[src/rtl/andla_sdma_pkg.sv]
// andla_sdma_pkg: types and constants shared by the store-DMA engine.
//   sdma_state_e      : control FSM states
//   SDMA_BEAT_BYTES   : EXRAM byte increment per beat
//   sdma_fifo_entry_t : one buffered write {byte address, beat data}
package andla_sdma_pkg;

  localparam int unsigned SDMA_EXRAM_ADDR_BW = 32;
  localparam int unsigned SDMA_DATA_BW       = 64;
  localparam int unsigned SDMA_BEAT_BYTES    = SDMA_DATA_BW / 8;

  typedef enum logic [1:0] {
    S_IDLE,
    S_RUN,
    S_DRAIN,
    S_DONE
  } sdma_state_e;

  typedef struct packed {
    logic [SDMA_EXRAM_ADDR_BW-1:0] addr;
    logic [SDMA_DATA_BW-1:0]       data;
  } sdma_fifo_entry_t;

endpackage

[src/rtl/andla_sdma_fifo.sv]
// andla_sdma_fifo: synchronous FIFO with occupancy count.
//   clk, rst        : clock, synchronous active-high reset
//   push, push_data : write side (ignored when full unless popping in the same cycle)
//   pop, pop_data   : read side, pop_data is the current head (ignored when empty)
//   count           : number of stored entries (0..DEPTH)
module andla_sdma_fifo #(
  parameter int unsigned WIDTH = 96,
  parameter int unsigned DEPTH = 4
) (
  input  logic                     clk,
  input  logic                     rst,
  input  logic                     push,
  input  logic [WIDTH-1:0]         push_data,
  input  logic                     pop,
  output logic [WIDTH-1:0]         pop_data,
  output logic [$clog2(DEPTH):0]   count
);

  localparam int unsigned AW = $clog2(DEPTH);

  logic [WIDTH-1:0] mem_q [DEPTH];
  logic [WIDTH-1:0] mem_d [DEPTH];
  logic [AW-1:0]    wr_ptr_q, wr_ptr_d;
  logic [AW-1:0]    rd_ptr_q, rd_ptr_d;
  logic [AW:0]      count_q, count_d;
  logic             do_push, do_pop;

  always_comb begin
    do_pop  = pop && (count_q != '0);
    do_push = push && ((count_q != (AW+1)'(DEPTH)) || do_pop);

    for (int unsigned i = 0; i < DEPTH; i++) begin
      mem_d[i] = mem_q[i];
    end
    wr_ptr_d = wr_ptr_q;
    rd_ptr_d = rd_ptr_q;
    count_d  = count_q;

    if (do_push) begin
      mem_d[wr_ptr_q] = push_data;
      wr_ptr_d        = wr_ptr_q + AW'(1);
    end
    if (do_pop) begin
      rd_ptr_d = rd_ptr_q + AW'(1);
    end
    if (do_push && !do_pop) begin
      count_d = count_q + (AW+1)'(1);
    end else if (do_pop && !do_push) begin
      count_d = count_q - (AW+1)'(1);
    end
  end

  always_ff @(posedge clk) begin
    if (rst) begin
      wr_ptr_q <= '0;
      rd_ptr_q <= '0;
      count_q  <= '0;
    end else begin
      wr_ptr_q <= wr_ptr_d;
      rd_ptr_q <= rd_ptr_d;
      count_q  <= count_d;
    end
  end

  always_ff @(posedge clk) begin
    for (int unsigned i = 0; i < DEPTH; i++) begin
      mem_q[i] <= mem_d[i];
    end
  end

  always_comb begin
    pop_data = mem_q[rd_ptr_q];
    count    = count_q;
  end

endmodule

[src/rtl/andla_sdma.sv]
// andla_sdma: store-DMA engine, copies a 4-D tensor from SHRAM to EXRAM.
//   clk, rst_n             : clock, synchronous ACTIVE-HIGH reset (rst_n=1 resets)
//   rf_sdma_*              : start pulse, base addresses, c/w/h/n counts, byte strides
//   shram_rd_*             : linear SHRAM reads, data returns SHRAM_RD_LAT cycles later
//   exram_wr_*             : valid/ready write channel fed from the write-data FIFO
//   rf_sdma_busy/done/except_trigger/chsum_data : status back to the register file
module andla_sdma
  import andla_sdma_pkg::*;
#(
  parameter int unsigned EXRAM_ADDR_BW = 32,
  parameter int unsigned SHRAM_ADDR_BW = 16,
  parameter int unsigned DIM_BW        = 16,
  parameter int unsigned STRIDE_BW     = 32,
  parameter int unsigned DATA_BW       = 64,
  parameter int unsigned SHRAM_RD_LAT  = 2,
  parameter int unsigned FIFO_DEPTH    = 4
) (
  input  logic                     clk,
  input  logic                     rst_n,
  input  logic                     rf_sdma_start,
  input  logic [EXRAM_ADDR_BW-1:0] rf_sdma_exram_addr,
  input  logic [SHRAM_ADDR_BW-1:0] rf_sdma_shram_addr,
  input  logic [DIM_BW-1:0]        rf_sdma_c,
  input  logic [DIM_BW-1:0]        rf_sdma_w,
  input  logic [DIM_BW-1:0]        rf_sdma_h,
  input  logic [DIM_BW-1:0]        rf_sdma_n,
  input  logic [STRIDE_BW-1:0]     rf_sdma_exram_stride_w_size,
  input  logic [STRIDE_BW-1:0]     rf_sdma_exram_stride_h_size,
  input  logic [STRIDE_BW-1:0]     rf_sdma_exram_stride_n_size,
  output logic                     shram_rd_en,
  output logic [SHRAM_ADDR_BW-1:0] shram_rd_addr,
  input  logic [DATA_BW-1:0]       shram_rd_data,
  output logic                     exram_wr_valid,
  input  logic                     exram_wr_ready,
  output logic [EXRAM_ADDR_BW-1:0] exram_wr_addr,
  output logic [DATA_BW-1:0]       exram_wr_data,
  output logic                     rf_sdma_busy,
  output logic                     rf_sdma_done,
  output logic                     rf_sdma_except_trigger,
  output logic [31:0]              rf_sdma_chsum_data
);

  localparam int unsigned CNT_W = $clog2(FIFO_DEPTH) + 1;
  localparam int unsigned WORDS = DATA_BW / 32;

  sdma_state_e state_q, state_d;

  logic [EXRAM_ADDR_BW-1:0] exram_base_q, exram_base_d;
  logic [DIM_BW-1:0]        c_q, c_d, w_q, w_d, h_q, h_d, n_q, n_d;
  logic [EXRAM_ADDR_BW-1:0] stride_w_q, stride_w_d;
  logic [EXRAM_ADDR_BW-1:0] stride_h_q, stride_h_d;
  logic [EXRAM_ADDR_BW-1:0] stride_n_q, stride_n_d;
  logic [DIM_BW-1:0]        ci_q, ci_d, wi_q, wi_d, hi_q, hi_d, ni_q, ni_d;
  logic [EXRAM_ADDR_BW-1:0] off_c_q, off_c_d, off_w_q, off_w_d;
  logic [EXRAM_ADDR_BW-1:0] off_h_q, off_h_d, off_n_q, off_n_d;
  logic [SHRAM_ADDR_BW-1:0] rd_ptr_q, rd_ptr_d;
  logic [CNT_W-1:0]         inflight_q, inflight_d;
  logic [SHRAM_RD_LAT-1:0]  pipe_vld_q, pipe_vld_d;
  logic [EXRAM_ADDR_BW-1:0] pipe_addr_q [SHRAM_RD_LAT];
  logic [EXRAM_ADDR_BW-1:0] pipe_addr_d [SHRAM_RD_LAT];
  logic [31:0]              chsum_q, chsum_d;
  logic                     except_q, except_d;

  logic                     zero_dim, credit_ok, rd_fire, last_tuple;
  logic                     last_c, last_w, last_h, last_n;
  logic [EXRAM_ADDR_BW-1:0] issue_addr;
  logic [31:0]              beat_sum;

  logic                     fifo_push, fifo_pop;
  logic [CNT_W-1:0]         fifo_count;
  sdma_fifo_entry_t         fifo_in, fifo_head;

  andla_sdma_fifo #(
    .WIDTH ($bits(sdma_fifo_entry_t)),
    .DEPTH (FIFO_DEPTH)
  ) u_fifo (
    .clk       (clk),
    .rst       (rst_n),
    .push      (fifo_push),
    .push_data (fifo_in),
    .pop       (fifo_pop),
    .pop_data  (fifo_head),
    .count     (fifo_count)
  );

  always_comb begin
    zero_dim   = (rf_sdma_c == '0) || (rf_sdma_w == '0) ||
                 (rf_sdma_h == '0) || (rf_sdma_n == '0);
    // Reads already in flight have a reserved FIFO slot, so counting them
    // as occupied keeps the FIFO from ever overflowing.
    credit_ok  = ({1'b0, fifo_count} + {1'b0, inflight_q}) < (CNT_W+1)'(FIFO_DEPTH);
    rd_fire    = (state_q == S_RUN) && credit_ok;
    last_c     = (ci_q == c_q - DIM_BW'(1));
    last_w     = (wi_q == w_q - DIM_BW'(1));
    last_h     = (hi_q == h_q - DIM_BW'(1));
    last_n     = (ni_q == n_q - DIM_BW'(1));
    last_tuple = last_c && last_w && last_h && last_n;
    issue_addr = exram_base_q + off_c_q + off_w_q + off_h_q + off_n_q;

    fifo_push     = pipe_vld_q[SHRAM_RD_LAT-1];
    fifo_in.addr  = pipe_addr_q[SHRAM_RD_LAT-1];
    fifo_in.data  = shram_rd_data;
    exram_wr_valid = (fifo_count != '0);
    fifo_pop      = exram_wr_valid && exram_wr_ready;

    beat_sum = '0;
    for (int unsigned i = 0; i < WORDS; i++) begin
      beat_sum = beat_sum + fifo_head.data[i*32 +: 32];
    end
  end

  always_comb begin
    state_d      = state_q;
    exram_base_d = exram_base_q;
    c_d          = c_q;
    w_d          = w_q;
    h_d          = h_q;
    n_d          = n_q;
    stride_w_d   = stride_w_q;
    stride_h_d   = stride_h_q;
    stride_n_d   = stride_n_q;
    ci_d         = ci_q;
    wi_d         = wi_q;
    hi_d         = hi_q;
    ni_d         = ni_q;
    off_c_d      = off_c_q;
    off_w_d      = off_w_q;
    off_h_d      = off_h_q;
    off_n_d      = off_n_q;
    rd_ptr_d     = rd_ptr_q;
    chsum_d      = chsum_q;
    except_d     = 1'b0;

    pipe_vld_d[0]  = rd_fire;
    pipe_addr_d[0] = issue_addr;
    for (int unsigned i = 1; i < SHRAM_RD_LAT; i++) begin
      pipe_vld_d[i]  = pipe_vld_q[i-1];
      pipe_addr_d[i] = pipe_addr_q[i-1];
    end

    inflight_d = inflight_q;
    if (rd_fire && !fifo_push) begin
      inflight_d = inflight_q + CNT_W'(1);
    end else if (fifo_push && !rd_fire) begin
      inflight_d = inflight_q - CNT_W'(1);
    end

    if (fifo_pop) begin
      chsum_d = chsum_q + beat_sum;
    end

    // Odometer over (c, w, h, n); offsets are running sums so no multiplier.
    if (rd_fire) begin
      rd_ptr_d = rd_ptr_q + SHRAM_ADDR_BW'(1);
      if (!last_c) begin
        ci_d    = ci_q + DIM_BW'(1);
        off_c_d = off_c_q + EXRAM_ADDR_BW'(SDMA_BEAT_BYTES);
      end else begin
        ci_d    = '0;
        off_c_d = '0;
        if (!last_w) begin
          wi_d    = wi_q + DIM_BW'(1);
          off_w_d = off_w_q + stride_w_q;
        end else begin
          wi_d    = '0;
          off_w_d = '0;
          if (!last_h) begin
            hi_d    = hi_q + DIM_BW'(1);
            off_h_d = off_h_q + stride_h_q;
          end else begin
            hi_d    = '0;
            off_h_d = '0;
            if (!last_n) begin
              ni_d    = ni_q + DIM_BW'(1);
              off_n_d = off_n_q + stride_n_q;
            end
          end
        end
      end
    end

    unique case (state_q)
      S_IDLE: begin
        if (rf_sdma_start) begin
          if (zero_dim) begin
            except_d = 1'b1;
          end else begin
            exram_base_d = rf_sdma_exram_addr;
            c_d          = rf_sdma_c;
            w_d          = rf_sdma_w;
            h_d          = rf_sdma_h;
            n_d          = rf_sdma_n;
            stride_w_d   = EXRAM_ADDR_BW'(rf_sdma_exram_stride_w_size);
            stride_h_d   = EXRAM_ADDR_BW'(rf_sdma_exram_stride_h_size);
            stride_n_d   = EXRAM_ADDR_BW'(rf_sdma_exram_stride_n_size);
            ci_d         = '0;
            wi_d         = '0;
            hi_d         = '0;
            ni_d         = '0;
            off_c_d      = '0;
            off_w_d      = '0;
            off_h_d      = '0;
            off_n_d      = '0;
            rd_ptr_d     = rf_sdma_shram_addr;
            chsum_d      = '0;
            state_d      = S_RUN;
          end
        end
      end
      S_RUN: begin
        if (rd_fire && last_tuple) begin
          state_d = S_DRAIN;
        end
      end
      S_DRAIN: begin
        // Leave on the final handshake itself so done lands the next cycle.
        if ((inflight_q == '0) &&
            ((fifo_count == '0) || ((fifo_count == CNT_W'(1)) && fifo_pop))) begin
          state_d = S_DONE;
        end
      end
      S_DONE: begin
        state_d = S_IDLE;
      end
      default: begin
        state_d = S_IDLE;
      end
    endcase
  end

  always_ff @(posedge clk) begin
    if (rst_n) begin
      state_q      <= S_IDLE;
      exram_base_q <= '0;
      c_q          <= '0;
      w_q          <= '0;
      h_q          <= '0;
      n_q          <= '0;
      stride_w_q   <= '0;
      stride_h_q   <= '0;
      stride_n_q   <= '0;
      ci_q         <= '0;
      wi_q         <= '0;
      hi_q         <= '0;
      ni_q         <= '0;
      off_c_q      <= '0;
      off_w_q      <= '0;
      off_h_q      <= '0;
      off_n_q      <= '0;
      rd_ptr_q     <= '0;
      inflight_q   <= '0;
      pipe_vld_q   <= '0;
      chsum_q      <= '0;
      except_q     <= 1'b0;
      for (int unsigned i = 0; i < SHRAM_RD_LAT; i++) begin
        pipe_addr_q[i] <= '0;
      end
    end else begin
      state_q      <= state_d;
      exram_base_q <= exram_base_d;
      c_q          <= c_d;
      w_q          <= w_d;
      h_q          <= h_d;
      n_q          <= n_d;
      stride_w_q   <= stride_w_d;
      stride_h_q   <= stride_h_d;
      stride_n_q   <= stride_n_d;
      ci_q         <= ci_d;
      wi_q         <= wi_d;
      hi_q         <= hi_d;
      ni_q         <= ni_d;
      off_c_q      <= off_c_d;
      off_w_q      <= off_w_d;
      off_h_q      <= off_h_d;
      off_n_q      <= off_n_d;
      rd_ptr_q     <= rd_ptr_d;
      inflight_q   <= inflight_d;
      pipe_vld_q   <= pipe_vld_d;
      chsum_q      <= chsum_d;
      except_q     <= except_d;
      for (int unsigned i = 0; i < SHRAM_RD_LAT; i++) begin
        pipe_addr_q[i] <= pipe_addr_d[i];
      end
    end
  end

  always_comb begin
    shram_rd_en            = rd_fire;
    shram_rd_addr          = rd_ptr_q;
    exram_wr_addr          = exram_wr_valid ? fifo_head.addr : '0;
    exram_wr_data          = exram_wr_valid ? fifo_head.data : '0;
    rf_sdma_busy           = (state_q != S_IDLE);
    rf_sdma_done           = (state_q == S_DONE);
    rf_sdma_except_trigger = except_q;
    rf_sdma_chsum_data     = chsum_q;
  end

endmodule

[config.mk]
export PLATFORM = ihp-sg13g2
export DESIGN_NAME = andla_sdma
export DESIGN_NICKNAME = d
export VERILOG_FILES = /design/src/rtl/andla_sdma_pkg.sv /design/src/rtl/andla_sdma_fifo.sv /design/src/rtl/andla_sdma.sv
export SDC_FILE = /design/constraint.sdc
export NUM_CORES = 2
export LEC_CHECK = 0
export BUFFER_PORTS_ARGS = -buffer_cell sg13g2_buf_2
export CAP_MARGIN = 20
export CORE_UTILIZATION = 46
export CTS_CLUSTER_DIAMETER = 200
export DETAILED_ROUTE_END_ITERATION = 7
export PLACE_DENSITY = 0.65
export REMOVE_ABC_BUFFERS = 1
export SLEW_MARGIN = 20
export SYNTH_ARGS = -nofsm -noshare
export SYNTH_HDL_FRONTEND = slang
export SYNTH_SLANG_ARGS = --single-unit
[constraint.sdc]
create_clock -name clk -period 4.9 [get_ports clk]
set_input_delay 0.245 -clock clk [delete_from_list [all_inputs] [get_ports clk]]
set_output_delay 0.245 -clock clk [all_outputs]
set_load 0.005 [all_outputs]
# After elaboration in Yosys (flattened, before gate mapping)
# Memory sizes are Yosys's and may differ from the RTL's. A register that Yosys moved wholly into a read port is not among the register bits.
# Cells that the tools add are included.
# word_totals
ff_bits	447
latch_bits	0
ram_bits	448
romBits	0
in_bits	276
out_inout_bits	149
elab_cells	196
n_memories	2
# op_classes
n_addsub	26
n_mul	0
n_div	0
n_lt_le_gt_ge	3
n_eq_ne	13
shifts	0
mux	83
n_bitwise	6
n_reduce_logical	38
# memory_table
name	depth	word_bits	read_ports	rd_ports_with_merged_regs	wr	line	text
u_fifo.mem_q	4	96	5	1	4	andla_sdma_fifo.sv:21	logic [WIDTH-1:0] mem_q [DEPTH];
pipe_addr_q	2	32	2	0	2	andla_sdma.sv:59	logic [EXRAM_ADDR_BW-1:0] pipe_addr_q [SHRAM_RD_LAT];
# ops
op	n
$mux W32	33
$mux W16	30
$bwmux W384	1
$mux W384	1
$add A32 B32 Y32	9
$demux W96 S2	1
$mux W96	1
$add A16 B1 Y16 const B	5
$eq A16 B16 Y1	4
$logic_not A16 Y1	4
$mux W64	1
$sub A16 B1 Y16 const B	4
$add A32 B4 Y32 const B	1
$logic_and A1 B1 Y1	15
$mux W2	6
$mux W3	4
$pmux W2 S4	1
$add A3 B1 Y3 const B	2
$logic_not A3 Y1	2
$ne A2 B2 Y1 const B	3
$reduce_bool A2 Y1	3
$sub A3 B1 Y3 const B	2
$logic_or A1 B1 Y1	5
$add A2 B1 Y2 const B	2
other kinds (19)	29

# Longest topological paths before layout
# depth
ltp_word	10
mapped_depth	33
mapped_depth_nobuf	24

# Modules after synthesis
# Synthesis repeated with hierarchy kept, for this count alone.
# hier_totals
cells_unflattened	6082
area_unflattened_um2	98579.8
# by_module_without_submodules
mod	n_inst	cells_each	area_each_um2	seq_area_each_um2
andla_sdma	1	5092	67023.8	24690.4
andla_sdma_fifo	1	990	31556.0	19252.6

# Least setup slack after synthesis
# Ideal clock, no wire load.
# synth_timing
path_kind	reg2reg
from	register (tool-made name)
to	register chsum_q[30] (netlist: rf_sdma_chsum_data[30])
setup_time_ns	0.120
arrival_time_ns	3.691
required_ns	4.780
path_slack_ns	1.089
path_stages_with_launch	31
n_path_buf	11
synth_period_minus_slack_ns	3.811
path_cell_list	dfrbpq_1 buf_8 buf_8 buf_2 buf_4 buf_4 mux4_1 buf_1 and2_1 buf_1 a21o_1 a22oi_1 or2_1 a221oi_1 o21ai_1 nand3_1 buf_4 a22oi_1 buf_2 nand3_1 buf_4 a221oi_1 buf_4 or3_1 and4_1 nor2_2 a221oi_1 mux2_1 nand4_1 mux2_1 nand2_1
# synth_lines
item	line	text
to (signal assigned)	andla_sdma.sv:279	chsum_q <= chsum_d;
to (decl)	andla_sdma.sv:61	logic [31:0] chsum_q, chsum_d;

==> metrics.txt <==
pin count of the biggest net entering global routing=17; flop2flop setup slack=between 300 and 400 ps; VDD IR max=0.00526 V; most frequent cells in the layout=tiehi, dfrbpq_1, nand2_1; vias per cell=5.68; antenna violations before repair=0; Routed Antenna Nets=0; global-route wire length before repair=295000 um; Final Cycle Share=0.934; number of global-route vias before repair=43900; Final Cell Area=roughly 120000 um^2; Layout Nets=7749; CORE AREA=211000 um^2; Die Y-Extent=497 um; worst-skew pair later-pin latency=420 ps; # port buffers=424; status=finished with violations; root buffer cell=buf_16; Num Clock Sinks=897; worst reg2reg path depth=28; Post-Syn Area per Cell=16.2 um^2; Initial Utilization=0.465; crit start category=register; Syn Inst Count=roughly 6000; most common cell after layout, fill and taps aside=tiehi; pin slew with the least headroom to its limit=954 ps; max-fanout violation count=1; gpl congestion=0.523; Die ar.=247000 um^2; clk slew on worst S/H paths=30 ps; failing checks=max-fanout violations; largest area contributor in the netlist=dfrbpq_1; wire per inst=25.5 um; CP Data Arrival Time=4870 ps; CP peak stage delay=340 ps; routed wl Metal3=87300 um; RSZ-0062 raised after global routing=no; Max FO, Critical Path=8; class of the worst hold path=in2reg; Syn-to-layout area delta=20.1%; CP endpoint=rf_sdma_chsum_data[30]$_SDFF_PP0_; WL Metal2=99100 um; DR DRC count=0; PwrDens=178 nW/um^2; Rows=121; total CTS buffers=162; sequential fraction of the synthesis area=0.448; Yosys top cell area share=0.448; max_slew headroom=0.620; Mapped Area=98100 um^2; die extent in x=slightly below 500 um; flops & latches, synth=approximately 900; Synth Warn #=1; WP data required=approximately 5200 ps; Power, Total=20.9 mW; Leakage=6570 nW; total grt overflow=0; Setup TNS Final=0 ps; Final min period=roughly 4600 ps; Setup violations, final=0; Final Max Tran Viols=0; layout cell share with drive strength beyond 1=0.0860; WL Metal4=4410 um; R2R Path End=rf_sdma_chsum_data[30]$_SDFF_PP0_; Ant. Diodes=0; fmax=218 MHz; drt pass-1 iters=5; CP Class=reg2reg; Synth area leaders=dfrbpq_1, mux2_1, xnor2_1; Max-Cap Viols=0; dpl cell area=105000 um^2; DR iter-0 viols=between 1500 and 2000; H-tree lvl count=5; critical path endpoint category=register; global-route usage over all layers=0.0975; final wirelength=191000 um; CTS tree=built; CP most frequent cell=buf_2; final hold vios=0; I/O pin cnt=about 430; clk buf depth=4; Synth cell types=42; filler instances=11100; placed cells=approximately 7000; DP HPWL=150000 um; Core Util, Final=0.559; slowest cell on the critical path=mux4_1; DR vias=about 43000; final setup skew=between 15 and 20 ps; Tapcell Cnt=0; post-route non-filler standard cell count=7488
==> worst min path at each step <==
stage                     slack [ps]                            start  cells past startpoint                            end
after floorplan                  240     pipe_addr_q[0][0]$_SDFF_PP0_                      1  pipe_addr_q[0][32]$_SDFF_PP0_
after global placement           250         pipe_vld_q[0]$_SDFF_PP0_                      1       pipe_vld_q[1]$_SDFF_PP0_
after detailed placement         250    pipe_addr_q[0][28]$_SDFF_PP0_                      1  pipe_addr_q[0][60]$_SDFF_PP0_
after CTS                          1   rf_sdma_exram_stride_n_size[4]                      3     stride_n_q[4]$_SDFFE_PP0P_
after global routing               9  rf_sdma_exram_stride_n_size[19]                      3    stride_n_q[19]$_SDFFE_PP0P_
final                             60   rf_sdma_exram_stride_h_size[4]                      3     stride_h_q[4]$_SDFFE_PP0P_
==> layer usage <==
| layer | part of all wire | vias to the layer above | track usage |
|---|---|---|---|
| Metal3 | 0.46 | 729 | 0.165 |
| Metal4 | 0.023 | 4 | 0.000865 |
| Metal1 | - | 22900 | - |
| Metal5 | 0.000063 | - | 0 |
| Metal2 | 0.52 | 18900 | 0.230 |
==> cell families (layout without fill, tap and decap cells) <==
group	count (synthesis)	after routing	synth area share
flip-flops	897	897	0.448
other	1	897	0.0000739
buffers and inverters	873	1395	0.0677
AO/OA/AOI/OAI	1003	1003	0.100
multiplexers	495	495	0.111
AND/OR/NAND/NOR	2214	2214	0.186
XOR/XNOR	587	587	0.0868
==> repair_timing <==
action / CTS / global route
setup endpoints to repair: 3 / 6
pin swaps: 1 / 9
gates resized for setup: 0 / 2
endpoints found under the hold margin: 457 / 0
hold buffers: 266 / 0
setup buffers: 3 / 11
==> through the flow <==
step / worst slack (ps) / hold WS [ps]
5_1_grt: 10.1 / 8.99
6_report: 323 / 58.3
3_5_place_dp: -191 / 249
2_1_floorplan: -1910 / 243
4_1_cts: 44.0 / 1.42
3_3_place_gp: 7.59 / 248
==> flip-flops by register name, summed over array words and instances, names as in the netlist, 32 cells and up, named ones only <==
register,count
pipe_addr_q,64
stride_h_q,32
stride_n_q,32
exram_base_q,32
off_c_q,32
off_n_q,32
u_fifo.mem_q,384
stride_w_q,32
rf_sdma_chsum_data,32
off_h_q,32
off_w_q,32
==> cell usage after synthesis <==
cell type and number:
buf_4 30, nand4_1 47, mux2_1 399, and2_1 190
nor4_1 44, nand2_1 766, nor2b_1 78, or4_1 18
and4_1 8, nor2b_2 1, a21oi_1 476, a22oi_1 48
or3_1 33, a21oi_2 9, or2_1 68, nand3b_1 20
and4_2 1, nand2b_1 54, xor2_1 160, tiehi 1
a221oi_1 54, nor2_1 584, or3_2 2, nor4_2 2
a21o_2 1, buf_1 610, mux4_1 96, nor2_2 4
nand3_1 126, o21ai_1 329, inv_2 1, inv_1 169
and3_1 24, dfrbpq_1 897, buf_2 45, nand2_2 1
a21o_1 86, nor3_1 140, and3_2 3, xnor2_1 427
buf_16 1, buf_8 17
==> where the power goes <==
part / switching, mW / internal [mW]
Combinational: 1.37 / 1.21
Sequential: 0.189 / 10.4
Clock: 2.45 / 5.28
Total: 4.01 / 16.9
==> cell type report <==
class                      instances  area [um^2]  share of cell area
clock inverter                     1         5.44           0.0000462
tie                              897         6510              0.0552
inverter                         170          927             0.00787
timing repair buffer            1046        10800              0.0920
multi-input combinational       4299        47600               0.404
clock buffer                     178         8070              0.0685
sequential                       897        43900               0.373
==> worst max-delay path, delay by kind of cell (launching register included) <==
family | cells | cell delay (ps)
xor gates and xnor gates | 2 | 260
and+or+nand+nor | 9 | 980
muxes | 3 | 610
DFF | 1 | 260
AOI/OAI and AO/OA | 6 | 890
buffers and inverters | 8 | 1460
Note: power is estimated with default switching activity, not from simulation.
